[src/rtl/instr_fetch_unit_if.sv]
// Fetch-side bus: instruction-memory handshake, decode feedback and IF/ID outputs.
// The master modport belongs to the fetch unit; the slave modport belongs to memory/decode.
interface instr_fetch_unit_if;
  logic        imemREN;
  logic [31:0] imemaddr;
  logic        ihit;
  logic [31:0] imemload;
  logic        stall;
  logic        redirect;
  logic [31:0] redirect_pc;
  logic        halt;
  logic [31:0] ifid_instr;
  logic [31:0] ifid_npc;
  logic        ifid_valid;
  logic        halted;

  modport master (
    output imemREN, imemaddr, ifid_instr, ifid_npc, ifid_valid, halted,
    input  ihit, imemload, stall, redirect, redirect_pc, halt
  );

  modport slave (
    input  imemREN, imemaddr, ifid_instr, ifid_npc, ifid_valid, halted,
    output ihit, imemload, stall, redirect, redirect_pc, halt
  );
endinterface

[src/rtl/instr_fetch_unit.sv]
// Instruction fetch: PC, iREN/ihit handshake, IF/ID register, and a one-entry skid
// that parks a word fetched during a stall so it is delivered without a refetch.
module instr_fetch_unit #(
  parameter logic [31:0] PC_INIT = 32'h0000_0000,
  parameter logic [31:0] PC_STEP = 32'd4
) (
  input logic                 CLK,
  input logic                 nRST,
  instr_fetch_unit_if.master  fu
);

  typedef enum logic {RUN, HALTED} state_t;

  typedef struct packed {
    logic [31:0] instr;
    logic [31:0] npc;
  } fetch_word_t;

  state_t      state_q, state_d;
  logic [31:0] pc_q, pc_d;
  fetch_word_t ifid_q, ifid_d;
  logic        ifid_valid_q, ifid_valid_d;
  fetch_word_t skid_q, skid_d;
  logic        skid_valid_q, skid_valid_d;

  logic        ren;
  logic        fetched;
  fetch_word_t fetch_word;

  // A parked skid word suppresses the request until decode drains it.
  assign ren        = (state_q == RUN) && !skid_valid_q;
  assign fetched    = ren && fu.ihit;
  assign fetch_word = '{instr: fu.imemload, npc: pc_q + PC_STEP};

  assign fu.imemREN    = ren;
  assign fu.imemaddr   = pc_q;
  assign fu.ifid_instr = ifid_q.instr;
  assign fu.ifid_npc   = ifid_q.npc;
  assign fu.ifid_valid = ifid_valid_q;
  assign fu.halted     = (state_q == HALTED);

  always_comb begin
    state_d      = state_q;
    pc_d         = pc_q;
    ifid_d       = ifid_q;
    ifid_valid_d = ifid_valid_q;
    skid_d       = skid_q;
    skid_valid_d = skid_valid_q;
    if (state_q == RUN) begin
      if (fu.halt) begin
        state_d      = HALTED;
        ifid_valid_d = 1'b0;
        skid_d       = '0;
        skid_valid_d = 1'b0;
      end else if (fu.redirect) begin
        // Squash wins over any hit this cycle; IF/ID payload holds even under stall.
        pc_d         = fu.redirect_pc & ~32'd3;
        ifid_valid_d = 1'b0;
        skid_valid_d = 1'b0;
      end else if (!fu.stall) begin
        if (skid_valid_q) begin
          ifid_d       = skid_q;
          ifid_valid_d = 1'b1;
          skid_valid_d = 1'b0;
        end else if (fetched) begin
          ifid_d       = fetch_word;
          ifid_valid_d = 1'b1;
          pc_d         = pc_q + PC_STEP;
        end else begin
          ifid_valid_d = 1'b0;
        end
      end else if (fetched) begin
        skid_d       = fetch_word;
        skid_valid_d = 1'b1;
        pc_d         = pc_q + PC_STEP;
      end
    end
  end

  always_ff @(posedge CLK or negedge nRST) begin
    if (!nRST) begin
      state_q      <= RUN;
      pc_q         <= PC_INIT;
      ifid_q       <= '0;
      ifid_valid_q <= 1'b0;
      skid_q       <= '0;
      skid_valid_q <= 1'b0;
    end else begin
      state_q      <= state_d;
      pc_q         <= pc_d;
      ifid_q       <= ifid_d;
      ifid_valid_q <= ifid_valid_d;
      skid_q       <= skid_d;
      skid_valid_q <= skid_valid_d;
    end
  end

endmodule

[src/flat_wrapper.sv]
// flat-port wrapper written by rule: the top's interface ports become plain ports
module instr_fetch_unit_flat 
#(
  parameter logic [31:0] PC_INIT = 32'h0000_0000,
  parameter logic [31:0] PC_STEP = 32'd4
)
  (CLK, nRST, fu_imemREN, fu_imemaddr, fu_ifid_instr, fu_ifid_npc, fu_ifid_valid, fu_halted, fu_ihit, fu_imemload, fu_stall, fu_redirect, fu_redirect_pc, fu_halt);
  instr_fetch_unit_if fu_i ();
  input logic CLK;
  input logic nRST;
  output wire logic [$bits(fu_i.imemREN)-1:0] fu_imemREN;
  output wire logic [$bits(fu_i.imemaddr)-1:0] fu_imemaddr;
  output wire logic [$bits(fu_i.ifid_instr)-1:0] fu_ifid_instr;
  output wire logic [$bits(fu_i.ifid_npc)-1:0] fu_ifid_npc;
  output wire logic [$bits(fu_i.ifid_valid)-1:0] fu_ifid_valid;
  output wire logic [$bits(fu_i.halted)-1:0] fu_halted;
  input wire logic [$bits(fu_i.ihit)-1:0] fu_ihit;
  input wire logic [$bits(fu_i.imemload)-1:0] fu_imemload;
  input wire logic [$bits(fu_i.stall)-1:0] fu_stall;
  input wire logic [$bits(fu_i.redirect)-1:0] fu_redirect;
  input wire logic [$bits(fu_i.redirect_pc)-1:0] fu_redirect_pc;
  input wire logic [$bits(fu_i.halt)-1:0] fu_halt;
  assign fu_imemREN = fu_i.imemREN;
  assign fu_imemaddr = fu_i.imemaddr;
  assign fu_ifid_instr = fu_i.ifid_instr;
  assign fu_ifid_npc = fu_i.ifid_npc;
  assign fu_ifid_valid = fu_i.ifid_valid;
  assign fu_halted = fu_i.halted;
  assign fu_i.ihit = fu_ihit;
  assign fu_i.imemload = fu_imemload;
  assign fu_i.stall = fu_stall;
  assign fu_i.redirect = fu_redirect;
  assign fu_i.redirect_pc = fu_redirect_pc;
  assign fu_i.halt = fu_halt;
  instr_fetch_unit #(.PC_INIT(PC_INIT), .PC_STEP(PC_STEP)) u_core (.CLK(CLK), .nRST(nRST), .fu(fu_i));
endmodule
[config.mk]
export PLATFORM = ihp-sg13g2
export DESIGN_NAME = instr_fetch_unit_flat
export DESIGN_NICKNAME = d
export VERILOG_FILES = /design/src/rtl/instr_fetch_unit_if.sv /design/src/rtl/instr_fetch_unit.sv /design/src/flat_wrapper.sv
export SDC_FILE = /design/constraint.sdc
export NUM_CORES = 1
export LEC_CHECK = 0
export ABC_AREA = 1
export BUFFER_PORTS_ARGS = -buffer_cell sg13g2_buf_2
export CORE_UTILIZATION = 25
export CTS_CLUSTER_SIZE = 8
export DETAILED_ROUTE_END_ITERATION = 8
export GPL_TIMING_DRIVEN = 0
export HOLD_SLACK_MARGIN = 0.15
export SETUP_SLACK_MARGIN = 0.1
export SLEW_MARGIN = 20
export SYNTH_ARGS = -nofsm -noshare
export SYNTH_HDL_FRONTEND = slang
export SYNTH_SLANG_ARGS = --single-unit
[constraint.sdc]
create_clock -name CLK -period 2.2 [get_ports CLK]
set_input_delay 0.44 -clock CLK [delete_from_list [all_inputs] [get_ports CLK]]
set_output_delay 0.44 -clock CLK [all_outputs]
set_load 0.05 [all_outputs]
# Word level (Yosys, flattened, before mapping)
# Cells that the tools add are included.
# word_totals
register_bits	163
input_bits	70
out_inout_bits	99
# op_classes
add_sub_neg	1
n_eq_ne	4
muxes	20
n_bitwise	4
reduce_logical	11
# ops
cell	count
$mux 64	5
$mux 32	4
$add 32x3->32 const B	1
$mux 1	11
$reduce_bool 2->1	3
$reduce_and 5->1	1
$ne 4x1->1 const B	1
$not 1->1	4
$reduce_and 2->1	2
$reduce_and 4->1	1
$ne 3x1->1 const B	1
$ne 3x3->1 const B	1
$reduce_and 3->1	1
$logic_and 1x1->1	2
$ne 2x1->1 const B	1
$logic_not 1->1	1

# Depth between registers and ports, before layout
# Gate-level depths: netlist of run 1.
# logic_depth
depth_word	8
depth_mapped	15
ltp_nobuf	14

# Least setup slack after synthesis of run 1
# Ideal clock, no wire load.
# synth_timing
kind	reg2reg
from	register u_core.pc_q[2] (netlist: u_core.fu.imemaddr[2])
to	register u_core.pc_q[31] (netlist: u_core.fu.imemaddr[31])
setup_time_ps	119
arrival_time_ps	2146
slack_ps	-65
stages_incl_launch_ff	15
n_path_buf	1
cell_sequence	dfrbpq_1 > buf_8 > nand3_1 > nor3_2 > nand4_1 > nor3_2 > nand4_1 > nor3_2 > nand4_1 > nor3_2 > nand3_1 > nand2_2 > nand3_1 > nand2_1 > nand2_2
# synth_via
elab_chain_cells	5
# synth_lines
element	line_no	rtl
start: declaration	instr_fetch_unit.sv:20	logic [31:0] pc_q, pc_d;
start signal: assignment	instr_fetch_unit.sv:90	pc_q <= pc_d;
$add 32x3->32 *	instr_fetch_unit.sv:68, instr_fetch_unit.sv:75	
$mux 32 *	instr_fetch_unit.sv:65, instr_fetch_unit.sv:72	
$mux 32	instr_fetch_unit.sv:61	if (skid_valid_q) begin
$mux 32 *	instr_fetch_unit.sv:60	end else if (!fu.stall) begin
$mux 32 *	instr_fetch_unit.sv:55	end else if (fu.redirect) begin
# Mark *: on every way between the ends. The rest lies on a longest branch, timed or not. The select of a mux whose other input is x is not followed.
# A chain may end at the register's enable or synchronous reset.

# Worst setup path after layout of run 1
# layout_timing
from	register u_core.pc_q[2] (netlist: u_core.fu.imemaddr[2])
to	register u_core.ifid_q (netlist bit u_core.fu.ifid_npc[4])
# layout_via
elab_chain_cells	3
# layout_lines
element	line_no	rtl
$add 32x3->32	instr_fetch_unit.sv:33	assign fetch_word = '{instr: fu.imemload, npc: pc_q + PC_STEP};
$mux 64	instr_fetch_unit.sv:65	end else if (fetched) begin
$mux 64	instr_fetch_unit.sv:61	
end signal: assignment	instr_fetch_unit.sv:91	ifid_q <= ifid_d;
end: declaration	instr_fetch_unit.sv:21	fetch_word_t ifid_q, ifid_d;
# No other way between the ends. The select of a mux whose other input is x is not followed.

==> results list, run 1 <==
- The flow ran to the end, but the final reports show violations.
- The final reports fail on fanout limit.
- The worst hold path terminates at u_core.skid_q[39]$_DFFE_PN0P_.
* Worst path bufs/invs: 21
- RSZ-0062 raised after global routing: yes
* Data required time of the worst path: 2.44 ns
- For this design the top-level I/O count stands at 169.
- Count of mapped cells out of synthesis: 835
- At the later pin of the worst-skew pair, clock insertion delay measures 0.37 ns.
* Maximum net fanout on the critical path: 3
- Global routing used 6.81% of the available tracks across all layers.
* NumNets Final: 1257
- Primary flip-flop cell chosen by synthesis mapping: sg13g2_dfrbpq_1
* Final cell count without fillers: 1187
- Counting the buffers created by CTS gives 49.
* Global-route wire length before repair: 55.0 mm
- Max-cap violations in this run came to 0.
- The largest individual stage delay along the critical path comes from the cell sg13g2_xnor2_1.
* Core region area: 54000 µm²
* Clock Skews: 0.00799 ns
* Sum of overflow across all layers after global routing: 0
- Leakage power: 2350 nW
- Average wire per standard cell: 32.4 µm
* Power density normalized to cell area: 449 nW/µm²
- Largest delay share family, worst path: buffers and inverters
- VDD sags by at most 14900 µV.
* Final count of pins violating max slew: 0
* CTS clock-pin slew for the worst setup and hold paths: 0.03 ns
* Startpoint type of the worst setup path: register
- Type of the setup path with the least slack: register to register
- Die Width: 270 µm
* Number of buffers on the longest clock path: 3
- In this design, the critical path's most frequently occurring cell is sg13g2_buf_1.
* Post-detailed-routing wire length: 38.5 mm
- The final critical path takes up 99.3% of the cycle.
* Count of cell types in the netlist: 27
* Max-fanout violation count: 1
- For the pin with the worst max-slew slack, the measured transition is 0.323 ns.
- TritonCTS built the clock tree.
- WP data arrival: 2.43 ns
- Area of the multi-input gates: 4940 µm²
- Flop2flop setup slack: 0.02 ns
- For this run, the slowest stage of the critical path takes 0.20 ns.
- The die covers 72700 µm².
- Routability cong.: 0.523
* Register bit total from synthesis: 159
- R2r endpoint: u_core.fu.ifid_npc[4]$_DFFE_PN0P_
* Synth-to-layout area growth: 30.0%
- Initial antenna violation count: 0
- The detailed router placed 6950 vias in this run.
- Fraction of final layout cells with drive strength greater than 1: 23.1%
- Final setup violating endpoints: 0
* Post-Route Setup TNS: 0 ns
* FILL cells: 3553
- Critical path capture point type: register
* Cell depth of the worst min-delay path: 3
* Area after detailed placement: 15800 µm²
- Post-synthesis sequential area ratio: 56.6%
* Tap cells: 0
- Average via count per standard cell: 5.86
- The library cell used most frequently in the layout, excluding fill and tap cells, is sg13g2_buf_2.
- After detailed placement, the design holds a cell count of 1076.
- The die is 270 µm tall.
- Diode insertion count for antenna repair: 0
- In this run the mean area of a mapped cell was 16.5 µm².
* Post-route cell area: 17900 µm²
- The via count of the first global-routing pass is 7205.
* Hold Vio Cnt, Final: 0
* Cell depth of the worst flop-to-flop path: 25
- The worst hold path begins at fu_imemload[7].
- Netlist area before placement: 13800 µm²
- Final total power: 0.00804 W
- Root buffer selected by CTS: sg13g2_buf_8
* FP Rows: 61
* Total of buffers placed on input and output ports: 163
- Pin count of the biggest net entering global routing: 17
- The detail route stage leaves a number of antenna-violating nets equal to 0.
- Number of sinks driven by the clock tree: 159
* Commonest non-fill, non-tap cells in the layout: 177 x sg13g2_buf_2, 168 x sg13g2_buf_1, 156 x sg13g2_dfrbpq_1
- Worst Hold Slack: 0.268 ns
* First drt pass iteration count: 4
- For this run, the number of Yosys warnings is 1.
- For this configuration, the core starts out at a cell density of 25.5%.
- Summed over all nets, the half-perimeter wirelength after detailed placement is 29.8 mm.
- Based on the critical path, the design can be clocked at up to 458 MHz.
- In this run the tightest slew margin relative to its limit is 87.1%.
* Class of the tightest hold or removal check: input pin to register
- After layout, the minimum clock period comes to 2.18 ns.
* Startpoint of the most critical register-to-register path: u_core.fu.imemaddr[2]$_DFFE_PN0P_
* Register area: 7790 µm²
* Number of DRC violations after detailed routing: 0
- Drt first-iter violations: 275
- Number of H-tree branching levels: 5
sequential cells by signal, indices dropped and copies added, names as in the netlist:
register              count
u_core.fu.ifid_instr     32
u_core.fu.halted          1
u_core.skid_valid_q       1
u_core.skid_q            63
u_core.fu.imemaddr       30
u_core.fu.ifid_valid      1
u_core.fu.ifid_npc       31
report_power, final:
| group | internal (W) | switching, W |
|---|---|---|
| clock network | 0.00216 | 0.000995 |
| registers | 0.00402 | 0.0000703 |
| logic | 0.000247 | 0.000550 |
cell type report:
type                            instances  share of cell area, %
Sequential cell                       159                   43.6
Multi-Input combinational cell        505                   27.6
Timing Repair Buffer                  300                   13.9
Clock buffer                           50                   8.45
Inverter                              119                   3.71
Buffer                                 51                   2.58
Tie cell                                2                 0.0811
Clock inverter                          1                 0.0304
worst min-delay path, cell delays in order:
cell and delay, ns:
sg13g2_buf_2 0.06, sg13g2_inv_1 0.05, sg13g2_o21ai_1 0.06
how the worst max path moves through the flow:
stage               slack [ns]                                  to                         startpoint  cells after the start
floorplan                 0.04  u_core.fu.imemaddr[31]$_DFFE_PN0P_  u_core.fu.imemaddr[2]$_DFFE_PN0P_                     14
global placement         -0.55  u_core.fu.imemaddr[13]$_DFFE_PN0P_                               nRST                      1
detailed placement       -0.34  u_core.fu.ifid_npc[29]$_DFFE_PN0P_  u_core.fu.imemaddr[2]$_DFFE_PN0P_                     15
CTS                       0.04  u_core.fu.ifid_npc[28]$_DFFE_PN0P_  u_core.fu.imemaddr[2]$_DFFE_PN0P_                     15
global route             -0.13   u_core.fu.ifid_npc[4]$_DFFE_PN0P_  u_core.fu.imemaddr[2]$_DFFE_PN0P_                     25
finish                    0.02   u_core.fu.ifid_npc[4]$_DFFE_PN0P_  u_core.fu.imemaddr[2]$_DFFE_PN0P_                     25
routing by layer:
metal	vias to the layer above	track usage (%)	wire, µm
Metal4	0	0.0649	1060
Metal3	153	11.6	18100
Metal1	3559	-	-
Metal5	-	0	0
Metal2	3238	15.9	19400
logic make-up after synthesis:
family | synth area share [%]
AO/OA/AOI/OAI | 17.1
XOR/XNOR | 1.79
buffers and inverters | 8.15
flip-flops | 56.6
multiplexers | 4.50
other | 0.0527
AND/OR/NAND/NOR | 11.8
synth_stat cells (2+ instances only):
master,count,area [µm²]
sg13g2_inv_1,116,631
sg13g2_nand2_2,6,65.3
sg13g2_nor2_1,21,152
sg13g2_buf_2,2,18.1
sg13g2_a21o_1,23,292
sg13g2_nand4_1,9,98.0
sg13g2_nand3_1,4,36.3
sg13g2_buf_1,42,305
sg13g2_nor2b_1,3,27.2
sg13g2_a21oi_1,53,481
sg13g2_nor3_1,7,63.5
sg13g2_and2_1,3,27.2
sg13g2_buf_4,3,43.5
sg13g2_a22oi_1,16,174
sg13g2_xnor2_1,16,232
sg13g2_buf_8,4,94.3
sg13g2_o21ai_1,155,1410
sg13g2_dfrbpq_1,159,7790
sg13g2_nand2_1,149,1080
sg13g2_inv_4,2,21.8
sg13g2_nor3_2,4,65.3
sg13g2_mux2_1,33,599
metrics by stage:
step	worst slack, ns	util, %
floorplan	0.0375	-
global placement	-0.555	28.2
detailed placement	-0.344	29.3
CTS	0.0439	32.6
global route	-0.126	33.1
finish	0.0160	33.1
what timing repair did:
| action | CTS | global route |
|---|---|---|
| gates resized for setup | 8 | 21 |
| hold buffers | 0 | 0 |
| pin swaps | 15 | 27 |
| setup endpoints to repair | 27 | 33 |
| setup buffers | 28 | 32 |
No activity file was read; power rests on OpenSTA's default activity.
==> inputs of run 2 (changes only) <==
--- a/config.mk
+++ b/config.mk
@@ -12,6 +12,7 @@
 export DETAILED_ROUTE_END_ITERATION = 8
 export GPL_TIMING_DRIVEN = 0
 export HOLD_SLACK_MARGIN = 0.15
+export RECOVER_POWER = 100
 export SETUP_SLACK_MARGIN = 0.1
 export SLEW_MARGIN = 20
 export SYNTH_ARGS = -nofsm -noshare
==> results list, run 2 (synthesis results as in run 1) <==
* Outcome: finished with violations (unchanged)
- Failing checks: fanout limit (unchanged)
- Sum of overflow across all layers after global routing: 0 (unchanged)
- The number of remaining DRC errors came to 0 (unchanged).
- The critical setup path kind was register to register (unchanged).
- The final layout net count was 1257 (unchanged).
* First drt pass iteration count: 4 (unchanged)
* Switching portion of total power: 20.0% (was 20.1%)
* Clock Power Share: 39.3% (about the same)
* Hold Vio Cnt, Final: 0 (unchanged)
* Core region area: 54000 µm² (unchanged)
- The top-level port count came to 169 (unchanged).
* Clock tree from TritonCTS: done (unchanged)
* Share of the clock period used by the worst path: 98.3% (was 99.3%)
- CTS clock-pin slew for the worst setup and hold paths: 0.03 ns (about the same)
- The cell row count was 61 (unchanged).
* Data required time of the worst path: 2.44 ns (about the same)
- P_sw: 0.00161 W (was 0.00162 W)
* HP Start: fu_imemload[7] (unchanged)
- The number of vias after detailed routing is 6932 (was 6950).
- Power density normalized to cell area: 450 nW/µm² (was 449 nW/µm²)
* Worst slack at placement: -0.344 ns (unchanged)
- The utilization of the core after routing came to 33.0% (was 33.1%).
* Commonest non-fill, non-tap cells in the layout: 198 x sg13g2_buf_1, 156 x sg13g2_dfrbpq_1, 155 x sg13g2_o21ai_1 (was 177 x sg13g2_buf_2, 168 x sg13g2_buf_1, 156 x sg13g2_dfrbpq_1)
- Register area: 7790 µm² (unchanged)
- Vias in the first global route: 7205 (unchanged)
* Critical path capture point type: register (unchanged)
* Most common cell after layout, fill and taps aside: sg13g2_buf_1 (was sg13g2_buf_2)
- Internal power: 0.00642 W (about the same)
* Leakage power: 2350 nW (about the same)
* Die Width: 270 µm (unchanged)
* RSZ-0062 raised after global routing: yes (unchanged)
* Total of buffers placed on input and output ports: 163 (unchanged)
- The initial detailed-routing violation count was 254 (was 275).
- The half-perimeter wire length of the detailed placement result was 29.8 mm (unchanged).
- The maximum vdd drop came to 14800 µV (was 14900 µV).
* Number of flip-flops under the largest register name: 63 (unchanged)
- R2r endpoint: u_core.fu.ifid_npc[4]$_DFFE_PN0P_ (unchanged)
- The floorplan die area is 72700 µm² (unchanged).
- Cell depth of the worst min-delay path: 3 (unchanged)
- The maximum clock frequency is 462 MHz (was 458 MHz).
* Dominant cell type by count on the critical path: sg13g2_buf_1 (unchanged)
- The routed wire length is 38.5 mm (about the same).
- The layout overhead on the synthesized area is 29.6% (was 30.0%).
* Max-fanout violation count: 1 (unchanged)
* Starting utilization of the core area: 25.5% (unchanged)
* Diode insertion count for antenna repair: 0 (unchanged)
- Number of sinks driven by the clock tree: 159 (unchanged)
- The H-tree depth came to 5 (unchanged).
- Average via count per standard cell: 5.84 (was 5.86)
* Largest delay share family, worst path: buffers and inverters (unchanged)
- The last weighted congestion value of the routability-driven placer came to 0.523 (unchanged).
* Class of the tightest hold or removal check: input pin to register (unchanged)
* Flop2flop setup slack: 0.04 ns (was 0.02 ns)
* Worst path bufs/invs: 21 (unchanged)
* Final min period: 2.16 ns (was 2.18 ns)
- Crit-path slowest cell: sg13g2_dfrbpq_2 (was sg13g2_xnor2_1)
- The tapcell count came to 0 (unchanged).
- Die Y: 270 µm (unchanged)
* Fraction of final layout cells with drive strength greater than 1: 20.6% (was 23.1%)
- The worst setup margin is 0.0363 ns (was 0.0160 ns).
- The max-slew violation total from the final report came to 0 (unchanged).
- Critical path's largest stage delay: 0.19 ns (was 0.20 ns)
- The clock skew came to 0.00921 ns (was 0.00799 ns).
* Final setup violating endpoints: 0 (unchanged)
* Max-Slew Margin vs Limit: 87.2% (was 87.1%)
* Post-route ant nets: 0 (unchanged)
- Average wire per standard cell: 32.4 µm (about the same)
* Combinational share of power: 9.9% (about the same)
- The end of the worst hold path is u_core.skid_q[39]$_DFFE_PN0P_ (unchanged).
- Cell depth of the worst flop-to-flop path: 25 (unchanged)
- Startpoint of the most critical register-to-register path: u_core.fu.imemaddr[2]$_DFFE_PN0P_ (unchanged)
- The master cell of the clock root buffer is sg13g2_buf_8 (unchanged).
- The number of antenna violations at the first check in global routing came to 0 (unchanged).
* Pin count of the biggest net entering global routing: 17 (unchanged)
- Maximum net fanout on the critical path: 3 (unchanged)
- The clock latency of the later-clocked register in the worst-skew pair was 0.37 ns (about the same).
- Register share of total power: 50.9% (was 50.8%)
- Startpoint type of the worst setup path: register (unchanged)
* Total global routing track utilization: 6.81% (unchanged)
- The number of filler cells placed in the layout was 3558 (was 3553).
- The total negative slack for setup checks was 0 ns (unchanged).
- The total CTS buffers came to 49 (unchanged).
- Max-cap violation count: 0 (unchanged)
- Global-route wire length before repair: 55.0 mm (unchanged)
- Area of the multi-input gates: 4940 µm² (unchanged)
* Slew @ Worst Pin: 0.322 ns (was 0.323 ns)
- Number of buffers on the longest clock path: 3 (unchanged)
- The register bank with the most flops is u_core.skid_q (unchanged).
- The arrival time of the worst setup path is 2.41 ns (was 2.43 ns).
run 2: through the flow:
step                      instance area (µm²)  hold slack [ns]  power [W]  std cells
after floorplan                         13800            0.254    0.00454        836
after global placement                  15300            0.264    0.00484        999
after detailed placement                15800            0.278    0.00487       1076
after CTS                               17600            0.226    0.00803       1155
after global routing                    17800            0.242    0.00828       1187
final                                   17800            0.268    0.00803       1187
run 2: area by class of cell:
| type | instances | share of cell area, % |
|---|---|---|
| sequential | 159 | 43.7 |
| multi-input combinational | 505 | 27.7 |
| timing repair buffer | 300 | 13.7 |
| clock buffer | 50 | 8.47 |
| inverter | 119 | 3.72 |
| buffer | 51 | 2.58 |
| tie | 2 | 0.0814 |
| clock inverter | 1 | 0.0305 |
run 2: power groups by stage:
stage          combinational, W  sequential (W)  clock [W]
5_1_grt                0.000864         0.00409    0.00332
3_3_place_gp           0.000710         0.00413          0
2_1_floorplan          0.000276         0.00426          0
6_report               0.000792         0.00409    0.00315
3_5_place_dp           0.000754         0.00411          0
4_1_cts                0.000764         0.00408    0.00319
run 2: what timing repair did:
item                       4_1_cts  5_1_grt
hold buffers                     0        0
setup buffers                   28       32
setup endpoints to repair       27       33
gates resized for setup          8       21
pin swaps                       15       27
run 2: how the worst max path moves through the flow:
stage,startpoint,depth (start not counted),end
finish,u_core.fu.imemaddr[2]$_DFFE_PN0P_,25,u_core.fu.ifid_npc[4]$_DFFE_PN0P_
global route,u_core.fu.imemaddr[2]$_DFFE_PN0P_,25,u_core.fu.ifid_npc[4]$_DFFE_PN0P_
CTS,u_core.fu.imemaddr[2]$_DFFE_PN0P_,15,u_core.fu.ifid_npc[28]$_DFFE_PN0P_
detailed placement,u_core.fu.imemaddr[2]$_DFFE_PN0P_,15,u_core.fu.ifid_npc[29]$_DFFE_PN0P_
global placement,nRST,1,u_core.fu.imemaddr[13]$_DFFE_PN0P_
floorplan,u_core.fu.imemaddr[2]$_DFFE_PN0P_,14,u_core.fu.imemaddr[31]$_DFFE_PN0P_
run 2: worst register-to-register path, stage by stage (launching register included):
cell             delay [ns]
sg13g2_dfrbpq_2        0.19
sg13g2_buf_8           0.08
sg13g2_nand2_2         0.04
sg13g2_buf_1           0.07
sg13g2_buf_1           0.08
sg13g2_buf_1           0.08
sg13g2_buf_1           0.07
sg13g2_buf_1           0.07
sg13g2_buf_1           0.06
sg13g2_buf_1           0.06
sg13g2_buf_1           0.07
sg13g2_buf_1           0.07
sg13g2_buf_1           0.08
sg13g2_buf_1           0.07
sg13g2_buf_1           0.06
sg13g2_buf_1           0.06
sg13g2_buf_1           0.07
sg13g2_buf_1           0.07
sg13g2_buf_1           0.06
sg13g2_buf_1           0.07
sg13g2_buf_1           0.07
sg13g2_buf_1           0.06
sg13g2_buf_1           0.08
sg13g2_xnor2_1         0.18
sg13g2_nand2_1         0.09
sg13g2_a22oi_1         0.07
run 2: metal layers:
metal   up-vias  GRT usage (%)  routed length [µm]
Metal2     3226           15.9               19500
Metal1     3562              -                   -
Metal3      142           11.6               18000
Metal4        2         0.0649                 957
Metal5        -              0                   3
